**src/rtl/fifo_pkg.sv**
```systemverilog
`default_nettype none
// ============================================================================
// Module   : fifo_pkg
// Purpose  : Shared helpers and constants for the multi-port FIFO and its
//            downstream read serializer.
// Contents : min3      - minimum of three integers
//            popcount  - number of set bits (also used by the FIFO's
//                        request counting)
//            buf_depth - 2**addr_width
//            BUF_DEPTH - default local buffer depth
// Revision : 1.0 - initial release
// ============================================================================
package fifo_pkg;

    localparam int BUF_ADDR_WIDTH_DFLT = 3;
    localparam int BUF_DEPTH           = 1 << BUF_ADDR_WIDTH_DFLT;

    function automatic int min3(input int a, input int b, input int c);
        int m;
        m = (a < b) ? a : b;
        return (m < c) ? m : c;
    endfunction

    // Callers zero-extend their vector to 64 bits, which keeps the helper
    // usable for any request width up to 64 ports.
    function automatic int popcount(input logic [63:0] v);
        int n;
        n = 0;
        for (int i = 0; i < 64; i++) begin
            n = n + int'(v[i]);
        end
        return n;
    endfunction

    function automatic int buf_depth(input int addr_width);
        return 1 << addr_width;
    endfunction

endpackage
`default_nettype wire

```
**src/rtl/serializer_buf.sv**
```systemverilog
`default_nettype none
// ============================================================================
// Module   : serializer_buf
// Purpose  : Circular buffer with an N-wide ordered push and a single
//            first-word-fall-through pop.
// Ports    : clk, rst_n       - clock, asynchronous active-low reset
//            i_clear          - synchronous clear of pointers and count
//            i_push_mask      - per-lane push strobes (lane 0 = oldest)
//            i_push_data      - lane i at [i*DATA_WIDTH +: DATA_WIDTH]
//            i_pop            - consume the head word (ignored when empty)
//            o_valid/o_data   - head word; o_data is 0 while empty
//            o_count          - occupancy, ADDR_WIDTH+1 bits
// Revision : 1.0 - initial release
// ============================================================================
module serializer_buf
    import fifo_pkg::*;
#(
    parameter int DATA_WIDTH = 32,
    parameter int NUM_PUSH   = 2,
    parameter int ADDR_WIDTH = 3
) (
    input  logic                           clk,
    input  logic                           rst_n,
    input  logic                           i_clear,
    input  logic [NUM_PUSH-1:0]            i_push_mask,
    input  logic [NUM_PUSH*DATA_WIDTH-1:0] i_push_data,
    input  logic                           i_pop,
    output logic                           o_valid,
    output logic [DATA_WIDTH-1:0]          o_data,
    output logic [ADDR_WIDTH:0]            o_count
);

    localparam int               c_DEPTH = buf_depth(ADDR_WIDTH);
    localparam logic [ADDR_WIDTH:0] c_ONE = {{ADDR_WIDTH{1'b0}}, 1'b1};

    logic [DATA_WIDTH-1:0] r_mem [c_DEPTH];
    logic [ADDR_WIDTH:0]   r_wr_ptr;
    logic [ADDR_WIDTH:0]   r_rd_ptr;
    logic [ADDR_WIDTH:0]   r_count;
    logic [ADDR_WIDTH-1:0] w_slot_addr [NUM_PUSH];
    logic [ADDR_WIDTH:0]   w_push_cnt;
    logic                  w_pop;

    // Active lanes are packed densely from wr_ptr upward in lane order, so a
    // missing lane in the middle leaves no hole in the buffer.
    always_comb begin
        w_push_cnt = '0;
        for (int i = 0; i < NUM_PUSH; i++) begin
            w_slot_addr[i] = r_wr_ptr[ADDR_WIDTH-1:0] + w_push_cnt[ADDR_WIDTH-1:0];
            if (i_push_mask[i]) begin
                w_push_cnt = w_push_cnt + c_ONE;
            end
        end
    end

    assign o_valid = (r_count != '0);
    assign w_pop   = i_pop && o_valid;
    assign o_data  = o_valid ? r_mem[r_rd_ptr[ADDR_WIDTH-1:0]] : '0;
    assign o_count = r_count;

    always_ff @(posedge clk) begin
        if (!i_clear) begin
            for (int i = 0; i < NUM_PUSH; i++) begin
                if (i_push_mask[i]) begin
                    r_mem[w_slot_addr[i]] <= i_push_data[i*DATA_WIDTH +: DATA_WIDTH];
                end
            end
        end
    end

    always_ff @(posedge clk or negedge rst_n) begin
        if (!rst_n) begin
            r_wr_ptr <= '0;
            r_rd_ptr <= '0;
            r_count  <= '0;
        end else if (i_clear) begin
            r_wr_ptr <= '0;
            r_rd_ptr <= '0;
            r_count  <= '0;
        end else begin
            r_wr_ptr <= r_wr_ptr + w_push_cnt;
            if (w_pop) begin
                r_rd_ptr <= r_rd_ptr + c_ONE;
            end
            r_count <= r_count + w_push_cnt - {{ADDR_WIDTH{1'b0}}, w_pop};
        end
    end

endmodule
`default_nettype wire

```
**src/rtl/multi_port_read_serializer.sv**
```systemverilog
`default_nettype none
// ============================================================================
// Module   : multi_port_read_serializer
// Purpose  : Drains a multi-ported FIFO with up to N reads per cycle and
//            re-emits the words as one in-order valid/ready stream.
// Ports    : clk, rst_n                  - clock, async active-low reset
//            fifo_rd_en[N]               - contiguous read requests, bit 0 oldest
//            fifo_rd_data/fifo_rd_valid  - FIFO returns, one cycle after request
//            fifo_data_count             - FIFO occupancy
//            flush                       - drop buffer and in-flight returns
//            m_valid/m_data/m_ready      - FWFT output stream
//            buf_count                   - local buffer occupancy
//            protocol_err                - sticky, unexpected/missing return
// Revision : 1.0 - initial release
// ============================================================================
module multi_port_read_serializer
    import fifo_pkg::*;
#(
    parameter int DATA_WIDTH      = 32,
    parameter int FIFO_ADDR_WIDTH = 4,
    parameter int NUM_READ_PORTS  = 2,
    parameter int BUF_ADDR_WIDTH  = 3
) (
    input  logic                                 clk,
    input  logic                                 rst_n,
    output logic [NUM_READ_PORTS-1:0]            fifo_rd_en,
    input  logic [NUM_READ_PORTS*DATA_WIDTH-1:0] fifo_rd_data,
    input  logic [NUM_READ_PORTS-1:0]            fifo_rd_valid,
    input  logic [FIFO_ADDR_WIDTH:0]             fifo_data_count,
    input  logic                                 flush,
    output logic                                 m_valid,
    output logic [DATA_WIDTH-1:0]                m_data,
    input  logic                                 m_ready,
    output logic [BUF_ADDR_WIDTH:0]              buf_count,
    output logic                                 protocol_err
);

    localparam int c_DEPTH = buf_depth(BUF_ADDR_WIDTH);

    logic [NUM_READ_PORTS-1:0] r_expect_mask;
    logic                      r_flush_q;
    logic                      r_protocol_err;
    logic [NUM_READ_PORTS-1:0] w_rd_en;
    logic [NUM_READ_PORTS-1:0] w_push_mask;
    logic                      w_err;
    int                        w_inflight;
    int                        w_free;
    int                        w_issue;

    // Credit: space not yet claimed by stored words or by requests whose
    // data is still on its way back. Only registered state feeds this, so
    // m_ready never reaches fifo_rd_en combinationally.
    always_comb begin
        w_inflight = popcount(64'(r_expect_mask));
        w_free     = c_DEPTH - int'(buf_count) - w_inflight;
        w_issue    = min3(NUM_READ_PORTS, int'(fifo_data_count), w_free);
        if (flush || !rst_n) begin
            w_issue = 0;
        end
        for (int i = 0; i < NUM_READ_PORTS; i++) begin
            w_rd_en[i] = (i < w_issue);
        end
    end

    assign fifo_rd_en = w_rd_en;

    // Unrequested lanes are dropped; a missing expected lane simply never
    // pushes, which releases its credit. The cycle right after a flush
    // carries returns of cancelled requests and is not checked.
    assign w_push_mask = fifo_rd_valid & r_expect_mask;
    assign w_err       = !r_flush_q && (fifo_rd_valid != r_expect_mask);

    always_ff @(posedge clk or negedge rst_n) begin
        if (!rst_n) begin
            r_expect_mask  <= '0;
            r_flush_q      <= 1'b0;
            r_protocol_err <= 1'b0;
        end else begin
            r_expect_mask <= flush ? '0 : w_rd_en;
            r_flush_q     <= flush;
            if (w_err) begin
                r_protocol_err <= 1'b1;
            end
        end
    end

    assign protocol_err = r_protocol_err;

    serializer_buf #(
        .DATA_WIDTH (DATA_WIDTH),
        .NUM_PUSH   (NUM_READ_PORTS),
        .ADDR_WIDTH (BUF_ADDR_WIDTH)
    ) u_buf (
        .clk         (clk),
        .rst_n       (rst_n),
        .i_clear     (flush),
        .i_push_mask (w_push_mask),
        .i_push_data (fifo_rd_data),
        .i_pop       (m_ready),
        .o_valid     (m_valid),
        .o_data      (m_data),
        .o_count     (buf_count)
    );

endmodule
`default_nettype wire

```
**config.mk**
```make
export PLATFORM = asap7
export DESIGN_NAME = multi_port_read_serializer
export DESIGN_NICKNAME = d
export VERILOG_FILES = /design/src/rtl/fifo_pkg.sv /design/src/rtl/serializer_buf.sv /design/src/rtl/multi_port_read_serializer.sv
export SDC_FILE = /design/constraint.sdc
export NUM_CORES = 1
export LEC_CHECK = 0
export ABC_AREA = 1
export ABC_CLOCK_PERIOD_IN_PS = 295
export BUFFER_PORTS_ARGS = -buffer_cell BUFx2_ASAP7_75t_R
export CELL_PAD_IN_SITES_DETAIL_PLACEMENT = 1
export CELL_PAD_IN_SITES_GLOBAL_PLACEMENT = 1
export CORE_ASPECT_RATIO = 2
export CORE_MARGIN = 0.5
export CORE_UTILIZATION = 48
export CORNER = BC
export DETAILED_ROUTE_END_ITERATION = 12
export PLACE_DENSITY_LB_ADDON = 0.12
export SYNTH_ARGS = -nofsm -noshare
export SYNTH_HDL_FRONTEND = slang
export SYNTH_SLANG_ARGS = --single-unit
```
**constraint.sdc**
```tcl
# times in ps, capacitances in fF
create_clock -name clk -period 295 [get_ports clk]
set_input_delay 29.5 -clock clk [delete_from_list [all_inputs] [get_ports clk]]
set_output_delay 29.5 -clock clk [all_outputs]
set_load 2 [all_outputs]
```
**asap7_excerpts/config.mk**
```make
# From asap7/config.mk (excerpt)
# A value set with ?= is a default, which the design's own settings replace.
export DONT_USE_CELLS          = *x1p*_ASAP7* *xp*_ASAP7*
export DONT_USE_CELLS          += SDF* ICG*
export PLACE_DENSITY ?= 0.60
export MIN_ROUTING_LAYER       ?= M2
export MIN_CLK_ROUTING_LAYER   ?= M4
export MAX_ROUTING_LAYER       ?= M7
```
**asap7_excerpts/tech.lef**
```lef
# From asap7/lef/asap7_tech_1x_201209.lef (excerpt)
LAYER M2
  TYPE ROUTING ;
  DIRECTION HORIZONTAL ;
  WIDTH 0.018 ;
  PITCH 0.045 0.036 ;
END M2
LAYER M3
  TYPE ROUTING ;
  DIRECTION VERTICAL ;
  PITCH 0.036 ;
  WIDTH 0.018 ;
END M3
LAYER M4
  TYPE ROUTING ;
  DIRECTION HORIZONTAL ;
  PITCH 0.048 ;
  WIDTH 0.024 ;
END M4
LAYER M5
  TYPE ROUTING ;
  DIRECTION VERTICAL ;
  PITCH 0.048 ;
  WIDTH 0.024 ;
END M5
LAYER M6
  TYPE ROUTING ;
  DIRECTION HORIZONTAL ;
  PITCH 0.064 ;
  WIDTH 0.032 ;
END M6
LAYER M7
  TYPE ROUTING ;
  DIRECTION VERTICAL ;
  PITCH 0.064 ;
  WIDTH 0.032 ;
  TYPE ROUTING ;
  DIRECTION VERTICAL ;
END M7
# From asap7/lef/asap7sc7p5t_28_R_1x_220121a.lef (excerpt)
SITE asap7sc7p5t
  CLASS CORE ;
  SIZE 0.054 BY 0.270 ;
END asap7sc7p5t
```
**asap7_excerpts/setRC.tcl**
```tcl
# From asap7/setRC.tcl (excerpt)
# Resistance in kohm and capacitance in fF, per um of wire. Final timing uses extracted values instead.
set_layer_rc -layer M2 -resistance 4.62311E-02 -capacitance 1.84542E-01
set_layer_rc -layer M3 -resistance 3.63251E-02 -capacitance 1.53955E-01
set_layer_rc -layer M4 -resistance 2.03083E-02 -capacitance 1.89434E-01
set_layer_rc -layer M5 -resistance 1.93005E-02 -capacitance 1.71593E-01
set_layer_rc -layer M6 -resistance 1.18619E-02 -capacitance 1.76146E-01
set_layer_rc -layer M7 -resistance 1.25311E-02 -capacitance 1.47030E-01
set_wire_rc -signal -resistance 3.23151E-02 -capacitance 1.73323E-01
set_wire_rc -clock -resistance 5.13971E-02 -capacitance 1.44549E-01
```
**asap7_excerpts/cells.lib**
```liberty
/* Excerpt of the cell library that the flow read, with its values unchanged. It holds, for a
   selection of cell families, the type with the most total area after synthesis (run 1). It also
   covers part of the worst setup path after synthesis (run 1). Delay tables are given for some arcs
   of that path, cut to the rows and columns near its slews and loads. Of an arc's conditions, only
   those that set its delay on the path are kept. The other tables are samples, cut to their first
   index points. All files have the units and conditions of the first. Everything else is left out.
   */
/* asap7/lib/NLDM/asap7sc7p5t_AO_RVT_FF_nldm_211120.lib.gz */
library (asap7sc7p5t_AO_RVT_FF_nldm_211120) {
  delay_model : table_lookup;
  capacitive_load_unit (1,ff);
  leakage_power_unit : "1pW";
  time_unit : "1ps";
  voltage_unit : "1V";
  nom_temperature : 0;
  nom_voltage : 0.77;
  operating_conditions (PVT_0P77V_0C) {
    process : 1;
    temperature : 0;
    voltage : 0.77;
  }
  power_lut_template (power_template_7x7_x1) {
    variable_1 : input_transition_time;
    variable_2 : total_output_net_capacitance;
  }
  cell (AOI22x1_ASAP7_75t_R) {
    area : 0.1458;
    leakage_power () {
      value : 122.703;
    }
    pin (Y) {
      direction : output;
      function : "(!A1 * !B1) + (!A1 * !B2) + (!A2 * !B1) + (!A2 * !B2)";
      internal_power () {
        related_pin : "B2";
        when : "(!A1 * !A2 * B1)";
        rise_power (power_template_7x7_x1) {
          index_1 ("5, 10, 20");
          index_2 ("0.72, 1.44, 2.88");
          values ( \
            "0.582733, 0.590136, 0.597546", \
            "0.571042, 0.578656, 0.587168", \
            "0.563474, 0.56732, 0.576637" \
          );
        }
      }
    }
    pin (A1) {
      direction : input;
      capacitance : 1.19891;
      rise_capacitance : 1.19891;
      fall_capacitance : 1.18192;
    }
    pin (A2) {
      direction : input;
      capacitance : 1.33496;
      rise_capacitance : 1.33496;
      fall_capacitance : 1.33453;
    }
    pin (B1) {
      direction : input;
      capacitance : 1.10319;
      rise_capacitance : 1.10246;
      fall_capacitance : 1.10319;
    }
    pin (B2) {
      direction : input;
      capacitance : 1.24856;
      rise_capacitance : 1.23395;
      fall_capacitance : 1.24856;
    }
  }
}
/* asap7/lib/NLDM/asap7sc7p5t_INVBUF_RVT_FF_nldm_220122.lib.gz */
library (asap7sc7p5t_INVBUF_RVT_FF_nldm_211120) {
  lu_table_template (delay_template_7x7_x1) {
    variable_1 : input_net_transition;
    variable_2 : total_output_net_capacitance;
  }
  cell (BUFx2_ASAP7_75t_R) {
    area : 0.0729;
    leakage_power () {
      value : 86.9786;
    }
    pin (Y) {
      direction : output;
      function : "A";
    }
    pin (A) {
      direction : input;
      capacitance : 0.577042;
      rise_capacitance : 0.577042;
      fall_capacitance : 0.576706;
    }
  }
  cell (INVx1_ASAP7_75t_R) {
    area : 0.04374;
    pin (Y) {
      direction : output;
      function : "!A";
      timing () {
        related_pin : "A";
        timing_sense : negative_unate;
        timing_type : combinational;
        cell_rise (delay_template_7x7_x1) {
          index_1 ("10, 20, 40, 80");
          index_2 ("0.72, 1.44, 2.88");
          values ( \
            "6.61307, 8.77241, 12.5882", \
            "8.68634, 11.5546, 16.0743", \
            "11.5826, 15.3862, 21.4407", \
            "15.5679, 20.7902, 28.861" \
          );
        }
      }
    }
    pin (A) {
      direction : input;
      capacitance : 0.683716;
      rise_capacitance : 0.683678;
      fall_capacitance : 0.683716;
    }
  }
}
/* asap7/lib/NLDM/asap7sc7p5t_OA_RVT_FF_nldm_211120.lib.gz */
library (asap7sc7p5t_OA_RVT_FF_nldm_211120) {
  cell (OAI21x1_ASAP7_75t_R) {
    area : 0.11664;
    leakage_power () {
      value : 91.5746;
    }
    pin (Y) {
      direction : output;
      function : "(!A1 * !A2) + (!B)";
    }
    pin (A1) {
      direction : input;
      capacitance : 1.23921;
      rise_capacitance : 1.23921;
      fall_capacitance : 1.22492;
    }
    pin (A2) {
      direction : input;
      capacitance : 1.07892;
      rise_capacitance : 1.07761;
      fall_capacitance : 1.07892;
    }
    pin (B) {
      direction : input;
      capacitance : 1.37889;
      rise_capacitance : 1.37827;
      fall_capacitance : 1.37889;
    }
  }
}
/* asap7/lib/NLDM/asap7sc7p5t_SIMPLE_RVT_FF_nldm_211120.lib.gz */
library (asap7sc7p5t_SIMPLE_RVT_FF_nldm_250407) {
  lu_table_template (delay_template_7x7) {
    variable_1 : input_net_transition;
    variable_2 : total_output_net_capacitance;
  }
  cell (NAND2x1_ASAP7_75t_R) {
    area : 0.08748;
    pin (Y) {
      direction : output;
      function : "(!A) + (!B)";
      timing () {
        related_pin : "A";
        timing_sense : negative_unate;
        timing_type : combinational;
        cell_rise (delay_template_7x7) {
          index_1 ("10, 20, 40");
          index_2 ("1.44, 2.88");
          values ( \
            "11.4082, 15.3268", \
            "14.6909, 18.764", \
            "19.5726, 24.8797" \
          );
        }
      }
    }
    pin (A) {
      direction : input;
      capacitance : 1.07898;
      rise_capacitance : 1.07898;
      fall_capacitance : 1.04531;
    }
    pin (B) {
      direction : input;
      capacitance : 1.08055;
      rise_capacitance : 1.07894;
      fall_capacitance : 1.08055;
    }
  }
  cell (XNOR2x2_ASAP7_75t_R) {
    area : 0.16038;
    pin (Y) {
      direction : output;
      function : "(A * B) + (!A * !B)";
      timing () {
        related_pin : "A";
        timing_sense : negative_unate;
        timing_type : combinational;
        when : "!B";
        cell_fall (delay_template_7x7) {
          index_1 ("40, 80");
          index_2 ("1.44, 2.88");
          values ( \
            "31.4746, 34.0404", \
            "35.9253, 38.4857" \
          );
        }
      }
    }
    pin (A) {
      direction : input;
      capacitance : 1.08224;
      rise_capacitance : 1.07583;
      fall_capacitance : 1.08224;
    }
    pin (B) {
      direction : input;
      capacitance : 1.01434;
      rise_capacitance : 1.01434;
      fall_capacitance : 0.918217;
    }
  }
}
/* asap7/lib/NLDM/asap7sc7p5t_SEQ_RVT_FF_nldm_220123.lib */
library (asap7sc7p5t_SEQ_RVT_FF_nldm_220123) {
  lu_table_template (delay_template_7x7) {
    variable_1 : input_net_transition;
    variable_2 : total_output_net_capacitance;
  }
  power_lut_template (passive_power_template_7x1) {
    variable_1 : input_transition_time;
  }
  cell (DFFASRHQNx1_ASAP7_75t_R) {
    area : 0.37908;
    pin (QN) {
      direction : output;
      function : "IQN";
      timing () {
        related_pin : "CLK";
        timing_sense : non_unate;
        timing_type : rising_edge;
        cell_rise (delay_template_7x7) {
          index_1 ("5, 10");
          index_2 ("2.88, 5.76");
          values ( \
            "46.3054, 55.9834", \
            "47.8334, 57.5094" \
          );
        }
      }
    }
    pin (CLK) {
      direction : input;
      capacitance : 0.503152;
      rise_capacitance : 0.503152;
      fall_capacitance : 0.502958;
    }
    pin (D) {
      direction : input;
      capacitance : 0.623429;
      rise_capacitance : 0.623429;
      fall_capacitance : 0.620511;
    }
    pin (RESETN) {
      direction : input;
      capacitance : 0.802909;
      rise_capacitance : 0.802909;
      fall_capacitance : 0.800303;
    }
    pin (SETN) {
      direction : input;
      capacitance : 1.16446;
      rise_capacitance : 1.16211;
      fall_capacitance : 1.16446;
    }
    ff (IQN,IQNN) {
      clear : "!SETN";
      clocked_on : "CLK";
      next_state : "!D";
      preset : "!RESETN";
    }
  }
  cell (DFFHQNx1_ASAP7_75t_R) {
    area : 0.2916;
    leakage_power () {
      value : 150.698;
    }
    pin (QN) {
      direction : output;
      function : "IQN";
    }
    pin (CLK) {
      direction : input;
      capacitance : 0.52201;
      rise_capacitance : 0.517449;
      fall_capacitance : 0.52201;
      internal_power () {
        when : "(!D * !QN)";
        fall_power (passive_power_template_7x1) {
          index_1 ("5, 10");
          values ( \
            "0.729938, 0.724046" \
          );
        }
      }
    }
    pin (D) {
      direction : input;
      capacitance : 0.62135;
      rise_capacitance : 0.62135;
      fall_capacitance : 0.619256;
    }
    ff (IQN,IQNN) {
      clocked_on : "CLK";
      next_state : "!D";
    }
  }
}
```
[Yosys cells after proc, flatten, opt, wreduce, memory -nomap -nowiden]
Memory sizes are Yosys's and may differ from the RTL's.
Cells that the tools add are included.
Cells by class
  $add $sub $neg: 9
  order comparisons: 4
  eq/ne operators: 1
  multiplexer cells: 17
  bitwise gates (word level): 1
  reductions and logical operators: 7
Operator list (number)
  32-bit two-way mux: 3
  1-bit by 32-bit < comparator with 1-bit output (first input constant): 1
  2-bit by 32-bit < comparator with 1-bit output (first input constant): 1
  4-bit two-way mux: 5
  4-bit adder: 2
  1-bit two-way mux: 7
  6-bit < comparator: 1
  5-bit by 3-bit subtractor with 6-bit output: 1
  2-bit by 5-bit < comparator with 1-bit output (first input constant): 1
  5-bit two-way mux: 1
  4-bit by 4-bit subtractor with 5-bit output (first input constant): 1
  4-bit by 1-bit adder with 4-bit output (second input constant): 1
  4-bit nonzero test: 1
  4-bit by 1-bit subtractor with 4-bit output: 1
  3-bit by 1-bit adder with 3-bit output: 1
  1-bit by 1-bit adder with 2-bit output: 1
  1-bit by 1-bit adder with 2-bit output (second input constant): 1
  2-bit AND: 1
  1-bit logical AND: 2
  1-bit logical NOT: 2
  2-bit two-way mux: 1
  2-bit inequality test: 1
  2-bit nonzero test: 1
  1-bit logical OR: 1
Word-level totals
  flip-flop bits (word level): 16
  bits in writable memories: 256
  input port bits: 75
  output and inout bits: 40
  logic and storage cells: 46
  memories kept: 1
Memory list
  u_buf.r_mem: words 8, width 32, read ports 1, clocked after memory_dff 0, wr ports 2, RTL line serializer_buf.sv:36  | logic [DATA_WIDTH-1:0] r_mem [c_DEPTH];

[Longest topological paths before layout]
Gate-level depths: netlist (run 1).
  word-level depth: 7
  depth in mapped cells: 15

[By module]
A second synthesis (run 1) with hierarchy kept.
Unflattened totals
  cell total of the unflattened synthesis: 1515
  area total of the unflattened synthesis: 218.787 um2
Modules (own cells, without submodules)
  serializer_buf: times used 1, cells an instance 1451, area an instance 211.439 um2, seq. area each 78.440 um2
  multi_port_read_serializer: times used 1, cells an instance 64, area an instance 7.348 um2, seq. area each 1.516 um2

[Worst setup path before layout (run 1)]
OpenSTA, ideal clock, no wires.
  kind: reg-to-output
  start: register r_expect_mask[0]
  end: output port fifo_rd_en[1]
  data arrival time: 262.3 ps
  setup slack: 3.2 ps
  stages on the path, launching flop included: 13
  buffers on the path: 0
  path through: DFFASRHQNx1 -> XNOR2x2 -> NOR2x1 -> INVx1 -> FAx1 -> INVx1 -> AOI21x1 -> NAND2x1 -> OAI21x1 -> INVx1 -> NAND2x1 -> NAND2x1 -> INVx1
On the way
  word-level cells in the longest chain between the ends: 6
Ends and longest elaborated chain
  start: declaration: RTL line multi_port_read_serializer.sv:40  | logic [NUM_READ_PORTS-1:0] r_expect_mask;
  start signal: assignment: RTL line multi_port_read_serializer.sv:79  | r_expect_mask <= flush ? '0 : w_rd_en;
  1-bit by 1-bit adder with 2-bit output (*): RTL line fifo_pkg.sv:30  | n = n + int'(v[i]);
  5-bit by 3-bit subtractor with 6-bit output (*): RTL line multi_port_read_serializer.sv:55  | w_free = c_DEPTH - int'(buf_count) - w_inflight;
  6-bit < comparator: RTL line fifo_pkg.sv:21  | return (m < c) ? m : c;
  32-bit two-way mux (*): RTL line fifo_pkg.sv:21
  32-bit two-way mux (*): RTL line multi_port_read_serializer.sv:57  | if (flush || !rst_n) begin
  2-bit by 32-bit < comparator with 1-bit output (*): RTL line multi_port_read_serializer.sv:61  | w_rd_en[i] = (i < w_issue);
  end: declaration: RTL line multi_port_read_serializer.sv:26  | output logic [NUM_READ_PORTS-1:0] fifo_rd_en,
Mark *: on every way between the ends. The rest lies on a longest branch, timed or not.

[Worst setup path after layout (run 1)]
  start: register r_expect_mask[1]
  end: output port fifo_rd_en[1]
The elaborated chain is that of the path after synthesis.

[The excerpt's cells in the synthesized netlist (run 1)]
Instances and area
  DFFHQNx1: number 256, area of all instances 74.650 um2
  AOI22x1: number 160, area of all instances 23.328 um2
  OAI21x1: number 196, area of all instances 22.861 um2
  BUFx2: number 166, area of all instances 12.101 um2
  INVx1: number 145, area of all instances 6.342 um2
  NAND2x1: number 72, area of all instances 6.299 um2
  DFFASRHQNx1: number 14, area of all instances 5.307 um2
  XNOR2x2: number 5, area of all instances 0.802 um2
  other types (25): number 578, area of all instances 61.323 um2
  total: number 1592, area of all instances 213.014 um2

[Worst setup path after synthesis (run 1), arc by arc]
OpenSTA, ideal clock, no wires.
Launch
  kind: reg-to-output
  launch clock arrival: 0.0 ps
Arcs
  DFFASRHQNx1: arc CLK -> QN, transitions rise -> rise, slew at the input 0.0 ps, output load 5.61 fF, arc delay 54.0 ps, arrival at the output 54.0 ps
  XNOR2x2: arc A -> Y, transitions rise -> fall, slew at the input 43.0 ps, output load 1.10 fF, arc delay 31.2 ps, arrival at the output 85.2 ps
  NOR2x1: arc B -> Y, transitions fall -> rise, slew at the input 8.4 ps, output load 2.87 fF, arc delay 12.7 ps, arrival at the output 97.9 ps
  INVx1: arc A -> Y, transitions rise -> fall, slew at the input 21.7 ps, output load 1.65 fF, arc delay 11.0 ps, arrival at the output 108.9 ps
  FAx1: arc CI -> SN, transitions fall -> fall, slew at the input 13.4 ps, output load 3.16 fF, arc delay 59.5 ps, arrival at the output 168.4 ps
  INVx1: arc A -> Y, transitions fall -> rise, slew at the input 50.0 ps, output load 1.22 fF, arc delay 15.5 ps, arrival at the output 183.9 ps
  AOI21x1: arc A1 -> Y, transitions rise -> fall, slew at the input 18.8 ps, output load 1.08 fF, arc delay 10.4 ps, arrival at the output 194.2 ps
  NAND2x1: arc B -> Y, transitions fall -> rise, slew at the input 12.5 ps, output load 1.08 fF, arc delay 9.5 ps, arrival at the output 203.7 ps
  OAI21x1: arc A2 -> Y, transitions rise -> fall, slew at the input 13.9 ps, output load 2.86 fF, arc delay 12.2 ps, arrival at the output 216.0 ps
  INVx1: arc A -> Y, transitions fall -> rise, slew at the input 18.1 ps, output load 2.16 fF, arc delay 13.2 ps, arrival at the output 229.2 ps
  NAND2x1: arc B -> Y, transitions rise -> fall, slew at the input 17.1 ps, output load 1.05 fF, arc delay 8.2 ps, arrival at the output 237.3 ps
  NAND2x1: arc A -> Y, transitions fall -> rise, slew at the input 10.4 ps, output load 1.76 fF, arc delay 12.4 ps, arrival at the output 249.8 ps
  INVx1: arc A -> Y, transitions rise -> fall, slew at the input 16.1 ps, output load 2.62 fF, arc delay 12.5 ps, arrival at the output 262.3 ps
End of the path
  data arrival time: 262.3 ps
  required time: 265.5 ps
  setup slack: 3.2 ps

==> results summary, run 1 <==
Routed signal wires occupy layers up through M5. The area of placed instances is 221 um2. The share of total power dissipated in sequential elements is 0.404. The sum of routed wire length over all layers came out at 6.30 mm. The number of hold violations in the final report came out at 0. The via count came out at 16,800. Across every metal layer, demand over resource in global routing totals 0.154. In this run the deepest clock path goes through 3 buffers. The worst-case vdd ir drop is 0.00765 V.

In the final timing run, aggregate negative setup slack is -599 ps. The kind of start point of the critical path is a register. The floorplan has 110 rows.

The post-route worst setup slack came out at -47.0 ps. The cell-internal power is 3.50 mW. The cell repeated most along the worst path is NAND2x1_ASAP7_75t_R. The highest attainable clock frequency came out at 2.92 GHz. The routed length per instance is 3.05 um. The run finished, with violations left.

The cell area after synthesis came out at 213 um2. By area the synthesized netlist is led by DFFHQNx1_ASAP7_75t_R 35%, AOI22x1_ASAP7_75t_R 11%, OAI21x1_ASAP7_75t_R 11%. The mean instance size in the synthesized netlist is 0.134 um2. The average vias per placed instance is 8.15. The length of routed M4 wiring is 509 um. The clock latency reported for the late side of the worst-skew pair is 66 ps. Setup violations remaining at the end of the flow were counted as 36. Of the available clock period, the critical path in the final layout requires 1.16. The maximum fanout along the worst path came out at 3. For this run, the leading register cell type out of synthesis is DFFHQNx1_ASAP7_75t_R. The total overflow left after global routing is 0. The first detailed-routing pass ran for 4 iterations. The die area is 489 um2.

The switching power total came out at 1.79 mW. The actual transition at the worst max-transition pin came out at 125 ps. The largest individual stage delay along the critical path comes from the cell FAx1_ASAP7_75t_R. The area share of the leading cell type in the synthesized netlist came out at 0.350. CTS placed an instance of BUFx8_ASAP7_75t_R at the clock tree root.

Following the worst setup path forward leads to its endpoint at fifo_rd_en[1]. The kind of end point of the critical path is an output port. The final weighted congestion in routability-driven placement is 0.581.

Leaving out fill and tap cells, the most frequent cell in the layout is BUFx2_ASAP7_75t_R. The flop and latch count out of synthesis came out at 270. The count of nets left with antenna violations after detail routing came out at 0. In this run the number of H-tree levels came out at 1. The shortest period the worst path allows came out at 342 ps. The M2 wire length came out at 2.09 mm. The placeable core area came out at 441 um2. The sink count of the clock tree is 270. The ratio of cells with drive above 1 in the final layout came out at 0.294. After technology mapping, the gate count stands at 1,592. Across the routed clock network, the largest skew measured is 7.83 ps. The total count of max-transition violations in the final report came to 0. The longest individual stage delay on the worst path is 50 ps. The critical path is of the reg -> out type. The max-capacitance violation count is 0.

The critical path starts at r_expect_mask[1]. The signal on the critical path passes through XNOR2x2 > NOR2x2 > INVx2 > FAx1 > INVx1 > AOI21x1 > NAND2x1 > OAI21x1 > INVx2 > NAND2x1 > NAND2x1 > INVx1 > BUFx3. TritonCTS created 15 clock buffers. The share of total power dissipated in the clock network is 0.195. The checks that failed: negative setup slack. The setup slack at placement is 7.06 ps. The total power after layout came out at 5.30 mW. The DRC violation total after the first TritonRoute iteration came out at 261.

The number of antenna diodes is 0. The first global-routing pass estimated 9.28 mm of wire. The worst setup slack for register-to-register paths is -17 ps.

The share of flip-flops with an asynchronous set or reset after synthesis came out at 0.0519. The M3 wire length is 3.59 mm. The die outline width is 15.9 um. The share of power burned in combinational logic is 0.401.

The post-route worst hold slack came out at 1.40 ps. The number of cells on the worst reg-to-reg path is 17. The unique cell type count in the Yosys netlist came out at 33. Once layout is done, the placed cells without fillers occupy 245 um2. TritonCTS built the clock tree. Pin placement for this block handled 115 I/O pins. The number of nets in the layout is 1,914.

The arrival time reported for the critical path endpoint came out at 313 ps. The type of the tightest min-delay check is in -> reg. In this run the critical register-to-register path is launched from u_buf.o_count[0]. The library cells used most frequently in the layout, excluding fill and tap cells, are 286 x BUFx2_ASAP7_75t_R, 256 x DFFHQNx1_ASAP7_75t_R, 220 x AO21x1_ASAP7_75t_R. From synthesis to final layout, the design area changed by 15.0%. The cell depth of the worst hold path came out at 4. The DRC violations left came out at 0.

The end of the worst register-to-register path is u_buf.o_count[3]. The areal power density over the cells is 21,600 mW/mm2. Measured against its own limit, the worst slew margin works out to 0.608. The total number of yosys warnings came out at 1. Entering global routing, the biggest net connects 62 pins. The largest total area in the synthesized netlist belongs to DFFHQNx1_ASAP7_75t_R.

Setup repair after global routing could not meet its margin everywhere. STA puts the critical path data required time at 266 ps. The via count of the first global-routing pass was 16,000.

The number of buffer cells added on primary ports came out at 114. In this run the static leakage power is 169 nW. Measured along the y axis, the die boundary spans 30.8 um. Of the total power, the share spent switching nets is 0.339.

After clock tree synthesis, the clock-pin slew on the worst setup and hold paths is 18 ps. The sequential element share of the synthesized area came out at 0.375. The starting density of the core is 0.483. After legalization and detailed placement, the total HPWL measured 3.74 mm.
layer usage:
metal  global-route usage  vias up
M4                 0.0141       96
M6                      0        0
M5                 0.0235        0
M2                  0.325     9700
M1                      -     6015
M3                  0.370     1000
M7                      0        -
worst min-delay path by stage:
stage / start / endpoint / slack (ps)
2_1_floorplan: rst_n / protocol_err / 13
3_3_place_gp: u_buf.r_mem[6][17] / u_buf.r_mem[6][17] / 34
3_5_place_dp: u_buf.r_mem[2][10] / u_buf.r_mem[2][10] / 34
4_1_cts: fifo_rd_data[17] / u_buf.r_mem[5][17] / 0.03
5_1_grt: fifo_rd_data[36] / u_buf.r_mem[4][4] / 0.03
6_report: fifo_rd_data[2] / u_buf.r_mem[0][2] / 1
worst max-delay path, delay by kind of cell (launching register included):
family	cells	cell delay, ps
AOI/OAI and AO/OA	2	23
xor gates and xnor gates	1	29
adders and majority gates	1	50
buffers and inverters	5	57
DFF	1	47
and+or+nand+nor	4	39
cell families (layout without fill, tap and decap cells):
group / after synthesis / count (layout) / share of synthesized area
simple gates: 200 / 201 / 0.0857
fa+ha+maj: 4 / 4 / 0.00349
flops: 270 / 270 / 0.375
compound gates: 756 / 756 / 0.420
other cells: 1 / 14 / 0.000205
buf+inv: 349 / 586 / 0.107
xor+xnor: 12 / 12 / 0.00903
area by class of cell:
cell class	instances	area [um2]
clock inverters	1	0.408
repair buffers	410	34.6
inverters	152	6.84
clock buffers	23	5.61
fillers	3044	196
tie cells	14	0.612
multi-input cells	973	111
well taps	220	6.42
flip-flops and latches	270	80.0
power by group through the flow:
| stage | Combinational, mW | Sequential, mW | Clock (mW) |
|---|---|---|---|
| final | 2.12 | 2.14 | 1.03 |
| after global placement | 1.83 | 2.19 | 0 |
| after floorplan | 1.47 | 2.17 | 0 |
| after CTS | 2.10 | 2.14 | 1.03 |
| after detailed placement | 1.85 | 2.19 | 0 |
| after global routing | 2.20 | 2.16 | 1.07 |
registers in the layout, indices dropped and copies added, names as in the netlist:
signal	count
r_flush_q	1
u_buf.o_count	4
u_buf.r_rd_ptr	3
u_buf.r_mem	256
u_buf.r_wr_ptr	3
protocol_err	1
r_expect_mask	2
cell usage after synthesis, drive strengths merged, types with 6 or more instances:
master and instances:
OAI21 196, XOR2 7, AO22 32, AOI22 160
AND3 8, NOR2 96, AO21 220, OA211 57
OA21 6, AO221 14, DFFASRHQN 14, BUF 197
AOI21 46, AOI221 25, AND2 6, DFFHQN 256
NAND2 74, INV 152
through the flow:
stage / std cells / util
after floorplan: 1605 / -
after global placement: 1818 / 0.500
after detailed placement: 1818 / 0.500
after CTS: 2059 / 0.555
after global routing: 2063 / 0.556
final: 2063 / 0.556
repair_timing:
| action | CTS | global route |
|---|---|---|
| gates cloned | 4 | 0 |
| endpoints found under the hold margin | 222 | 1 |
| resized for setup | 54 | 1 |
| setup buffers | 20 | 3 |
| hold buffers | 194 | 1 |
| setup endpoints to repair | 34 | 36 |
| pin swaps | 13 | 6 |
Note: power is estimated with default switching activity, not from simulation.
==> inputs of run 2 (changes only) <==
--- a/config.mk
+++ b/config.mk
@@ -18,4 +18,6 @@
 export PLACE_DENSITY_LB_ADDON = 0.12
 export SYNTH_ARGS = -nofsm -noshare
 export SYNTH_HDL_FRONTEND = slang
+export SYNTH_HIERARCHICAL = 1
+export SYNTH_MINIMUM_KEEP_SIZE = 0
 export SYNTH_SLANG_ARGS = --single-unit
==> run 2 against run 1 <==
  * The flow still finishes with violations (negative setup slack)
  * Sequential power grew 6%
  * Combinational power grew 16%
  * Via count shrank 5.9%
  * Critical path depth is the same
  * Final area shrank 0.15%
  * Synthesized cell count shrank 4.8%
  * First-iteration DRC count shrank 6.5%
  * Final cell count shrank 6.8%
  * Largest cell class unchanged
==> results summary, run 2 <==
The DRC violations left came out at 0 (unchanged). The type of the worst setup path was reg -> out (unchanged). The number of nets in the layout is 1,770 (was 1,914). The TritonCTS clock tree is built (unchanged). The clock latency reported for the late side of the worst-skew pair came out at 64 ps (was 66 ps). The final weighted congestion in routability-driven placement is 0.554 (was 0.581). Unrepaired setup endpoints after global routing: yes (unchanged).

The simple-gate area share of the yosys netlist is 0.0673 (was 0.0857). The starting density of the core came out at 0.486 (was 0.483). The most common cell after layout, fill and taps aside is OAI21x1_ASAP7_75t_R (was BUFx2_ASAP7_75t_R). The post-synthesis cell count is 1,515 (was 1,592).

The number of optimization iterations in the first detailed-route pass is 4 (unchanged). Synth top area cells: DFFHQNx1_ASAP7_75t_R 34%, OAI21x1_ASAP7_75t_R 14%, AOI22x1_ASAP7_75t_R 13% (was DFFHQNx1_ASAP7_75t_R 35%, AOI22x1_ASAP7_75t_R 11%, OAI21x1_ASAP7_75t_R 11%). The layout-stage area growth over the synthesis result is 11.8% (was 15.0%). The placeable core area came out at 450 um2 (was 441 um2).

The via count of the first global-routing pass was 15,000 (was 16,000). The total number of placement rows came to 111 (was 110). The clock buffer count from CTS came out at 14 (was 15). The mean instance size in the synthesized netlist is 0.144 um2 (was 0.134 um2). The wire length of the first global-routing pass came to 8.92 mm (was 9.28 mm). The kind of start point of the critical path is a register (unchanged). The count of nets left with antenna violations after detail routing came out at 0 (unchanged). The most used flip-flop cell after synthesis is DFFHQNx1_ASAP7_75t_R (unchanged). The post-route worst setup slack is -46.4 ps (was -47.0 ps). The total power after layout is 5.68 mW (was 5.30 mW). The pin count of the biggest net entering global routing came to 67 (was 62). The largest family of logic cells by synthesized area is compound AO/OA/AOI/OAI gates (unchanged). The cell repeated most along the worst path is NAND2x1_ASAP7_75t_R (unchanged). The unique cell type count in the Yosys netlist is 33 (unchanged).

Series of cell instances along the critical path: XOR2x2 > AND2x4 > FAx1 > BUFx3 > NAND3x1 > NAND2x1 > NOR2x1 > NAND2x1 > OAI21x1 > AOI21x1 > NAND2x1 > NAND2x1 > BUFx3 (was XNOR2x2 > NOR2x2 > INVx2 > FAx1 > INVx1 > AOI21x1 > NAND2x1 > OAI21x1 > INVx2 > NAND2x1 > NAND2x1 > INVx1 > BUFx3). The clock transition at the registers of the reported paths was 19 ps (was 18 ps). The maximum clock path buffer count came to 3 (unchanged). The actual transition at the worst max-transition pin came out at 99.1 ps (was 125 ps). The setup slack at placement came out at 20.2 ps (was 7.06 ps).

The sequential element share of the synthesized area was 0.365 (was 0.375). The number of filler instances in the final layout is 2,951 (was 3,044). The overall track demand over capacity in global routing came to 0.145 (was 0.154). The DRC violation total after the first TritonRoute iteration came to 244 (was 261). The flop and latch count out of synthesis came to 270 (unchanged). The max-capacitance violation count came to 0 (unchanged).

The highest attainable clock frequency came out at 2.93 GHz (was 2.92 GHz). The shortest period the worst path allows came to 341 ps (was 342 ps). The standard cell with the maximum stage delay on the critical path is DFFASRHQNx1_ASAP7_75t_R (was FAx1_ASAP7_75t_R).

The number of H-tree levels is 1 (unchanged). The via count is 15,800 (was 16,800). The final setup skew is 6.77 ps (was 7.83 ps). The arrival time reported for the critical path endpoint came out at 312 ps (was 313 ps). The areal power density over the cells is 23,200 mW/mm2 (was 21,600 mW/mm2).

The kind of end point of the critical path is an output port (unchanged). The total count of max-transition violations in the final report is 0 (unchanged). The final global-route overflow total came out at 0 (unchanged). The cell area after synthesis is 219 um2 (was 213 um2). The I/O pin total came out at 115 (unchanged). The post-synthesis cell type with the largest combined area is DFFHQNx1_ASAP7_75t_R (unchanged). The clock tree root buffer cell is BUFx8_ASAP7_75t_R (unchanged). The die area is 502 um2 (was 489 um2). The required time reported for the critical path endpoint is 266 ps (about the same). The maximum fanout along the worst path was 3 (unchanged). The post-route worst hold slack came out at 1.88 ps (was 1.40 ps). The share of flip-flops with an asynchronous set or reset after synthesis came out at 0.0519 (unchanged). The number of buffer cells added on primary ports came out at 114 (unchanged). The ratio of cells with drive above 1 in the final layout is 0.349 (was 0.294). The period utilization came to 1.16 (about the same).

The worst setup slack for register-to-register paths is 20 ps (was -17 ps). Commonest cells after routing, fill and taps aside: 270 x OAI21x1_ASAP7_75t_R, 256 x DFFHQNx1_ASAP7_75t_R, 207 x BUFx2_ASAP7_75t_R (was 286 x BUFx2_ASAP7_75t_R, 256 x DFFHQNx1_ASAP7_75t_R, 220 x AO21x1_ASAP7_75t_R). The height of the die is 31.2 um (was 30.8 um). The type of the tightest min-delay check is in -> reg (unchanged).

The worst-case vdd ir drop came out at 0.0106 V (was 0.00765 V). The average vias per placed instance is 8.23 (was 8.15). Violated checks: negative setup slack (unchanged). Top cells by count, synth: 270 x OAI21x1_ASAP7_75t_R, 256 x DFFHQNx1_ASAP7_75t_R, 192 x AOI22x1_ASAP7_75t_R (was 256 x DFFHQNx1_ASAP7_75t_R, 220 x AO21x1_ASAP7_75t_R, 196 x OAI21x1_ASAP7_75t_R).

The fraction of the mapped netlist area in compound gates is 0.456 (was 0.420). The number of antenna diodes is 0 (unchanged). The leakage power total is 175 nW (was 169 nW). Result of the run: finished, violations left (unchanged). The number of hold violations in the final report came out at 0 (unchanged). The longest individual stage delay on the worst path is 45 ps (was 50 ps). The post-synthesis adder-cell area fraction is 0.00187 (was 0.00349).

The number of flip-flops under the largest register name came to 256 (unchanged). The routed length per instance came to 3.27 um (was 3.05 um). The post-DP HPWL came out at 3.72 mm (was 3.74 mm). The total number of yosys warnings is 33 (was 1). The sum of routed wire length over all layers came out at 6.28 mm (was 6.30 mm). The number of setup violations in the final report is 3 (was 36).

The die outline width came to 16.1 um (was 15.9 um). The most repeated cell in the gate-level netlist after synthesis is OAI21x1_ASAP7_75t_R (was DFFHQNx1_ASAP7_75t_R). The sink count of the clock tree is 270 (unchanged). The worst relative slew slack is 0.690 (was 0.608). The area share of the leading cell type in the synthesized netlist is 0.341 (was 0.350). The xor/xnor share of the synthesized area is 0.0103 (was 0.00903).
==> run 2: changes by cell type in the layout (fill, tap and decap cells not counted), moves of 16 or more <==
cell	previous run	this run
OA21x2_ASAP7_75t_R	6	86
NAND2x1_ASAP7_75t_R	71	23
INVx1_ASAP7_75t_R	140	27
AO22x1_ASAP7_75t_R	32	0
AOI21x1_ASAP7_75t_R	46	92
OAI21x1_ASAP7_75t_R	196	270
OA221x2_ASAP7_75t_R	0	18
AO21x1_ASAP7_75t_R	220	162
AND2x2_ASAP7_75t_R	6	70
NOR2x1_ASAP7_75t_R	91	27
AOI22x1_ASAP7_75t_R	160	192
BUFx2_ASAP7_75t_R	286	207
AOI221x1_ASAP7_75t_R	25	9
OA211x2_ASAP7_75t_R	57	5
==> run 2: where the power goes <==
group          switching, mW  internal (mW)
Sequential             0.285           1.97
Clock                  0.495          0.479
Combinational           1.19           1.26
Total                   1.97           3.71
==> run 2: timing repair <==
item / 4_1_cts / 5_1_grt
setup endpoints to repair: 34 / 32
resized for setup: 47 / 68
hold endpoints to repair: 277 / 2
setup buffers: 11 / 19
pin swaps: 9 / 11
hold buffers: 118 / 2
gates cloned: 6 / 9
==> run 2: layer usage <==
layer	GRT usage	routed length, um
M3	0.363	3680
M5	0.0236	134
M6	0	0
M7	0	0
M4	0.0162	388
M2	0.283	2070
==> run 2: path summary, 6_finish.rpt <==
check,cells past startpoint,from,endpoint
worst max-delay path,13,r_expect_mask[0],fifo_rd_en[0]
worst max register to register,11,r_expect_mask[0],u_buf/r_mem[4][23]
worst min-delay path,4,fifo_rd_data[34],u_buf/r_mem[1][2]
worst min register to register,1,u_buf/r_mem[2][1],u_buf/r_mem[2][1]
min in group asynchronous,4,rst_n,u_buf/o_count[0]
max in group asynchronous,4,rst_n,r_flush_q
==> run 2: stage by stage <==
stage,instances,TNS (ps),area (um2),util
after CTS,1896,-97.3,240,0.533
after floorplan,1527,-1.67,219,-
after global placement,1738,0,223,0.495
final,1922,-90.3,245,0.544
after detailed placement,1738,0,223,0.495
after global routing,1922,-198,245,0.544
==> run 2: cell type report <==
| class | count | area, um2 | area share |
|---|---|---|---|
| Clock buffer | 22 | 5.18 | 0.0212 |
| Clock inverter | 1 | 0.0729 | 0.000298 |
| Inverter | 42 | 2.27 | 0.00930 |
| Multi-Input combinational cell | 1004 | 117 | 0.480 |
| Sequential cell | 270 | 80.0 | 0.327 |
| Tap cell | 222 | 6.47 | 0.0265 |
| Tie cell | 14 | 0.612 | 0.00250 |
| Timing Repair Buffer | 347 | 32.8 | 0.134 |
==> run 2: kinds of logic (layout without fill, tap and decap cells) <==
logic type / Yosys count / count (layout)
AOI/OAI and AO/OA: 834 / 834
DFF: 270 / 270
buffers and inverters: 239 / 412
and+or+nand+nor: 154 / 154
xor gates and xnor gates: 14 / 14
adders and majority gates: 2 / 2
other: 2 / 14
==> run 2: worst max-delay path: cells and delay by family, from the launching register on <==
kind                     cells  cell delay, ps
XOR/XNOR                     1              30
AND/OR/NAND/NOR              7              85
AO/OA/AOI/OAI                2              24
buffers and inverters        2              35
adder cells (fa/ha/maj)      1              27
flip-flops                   1              45
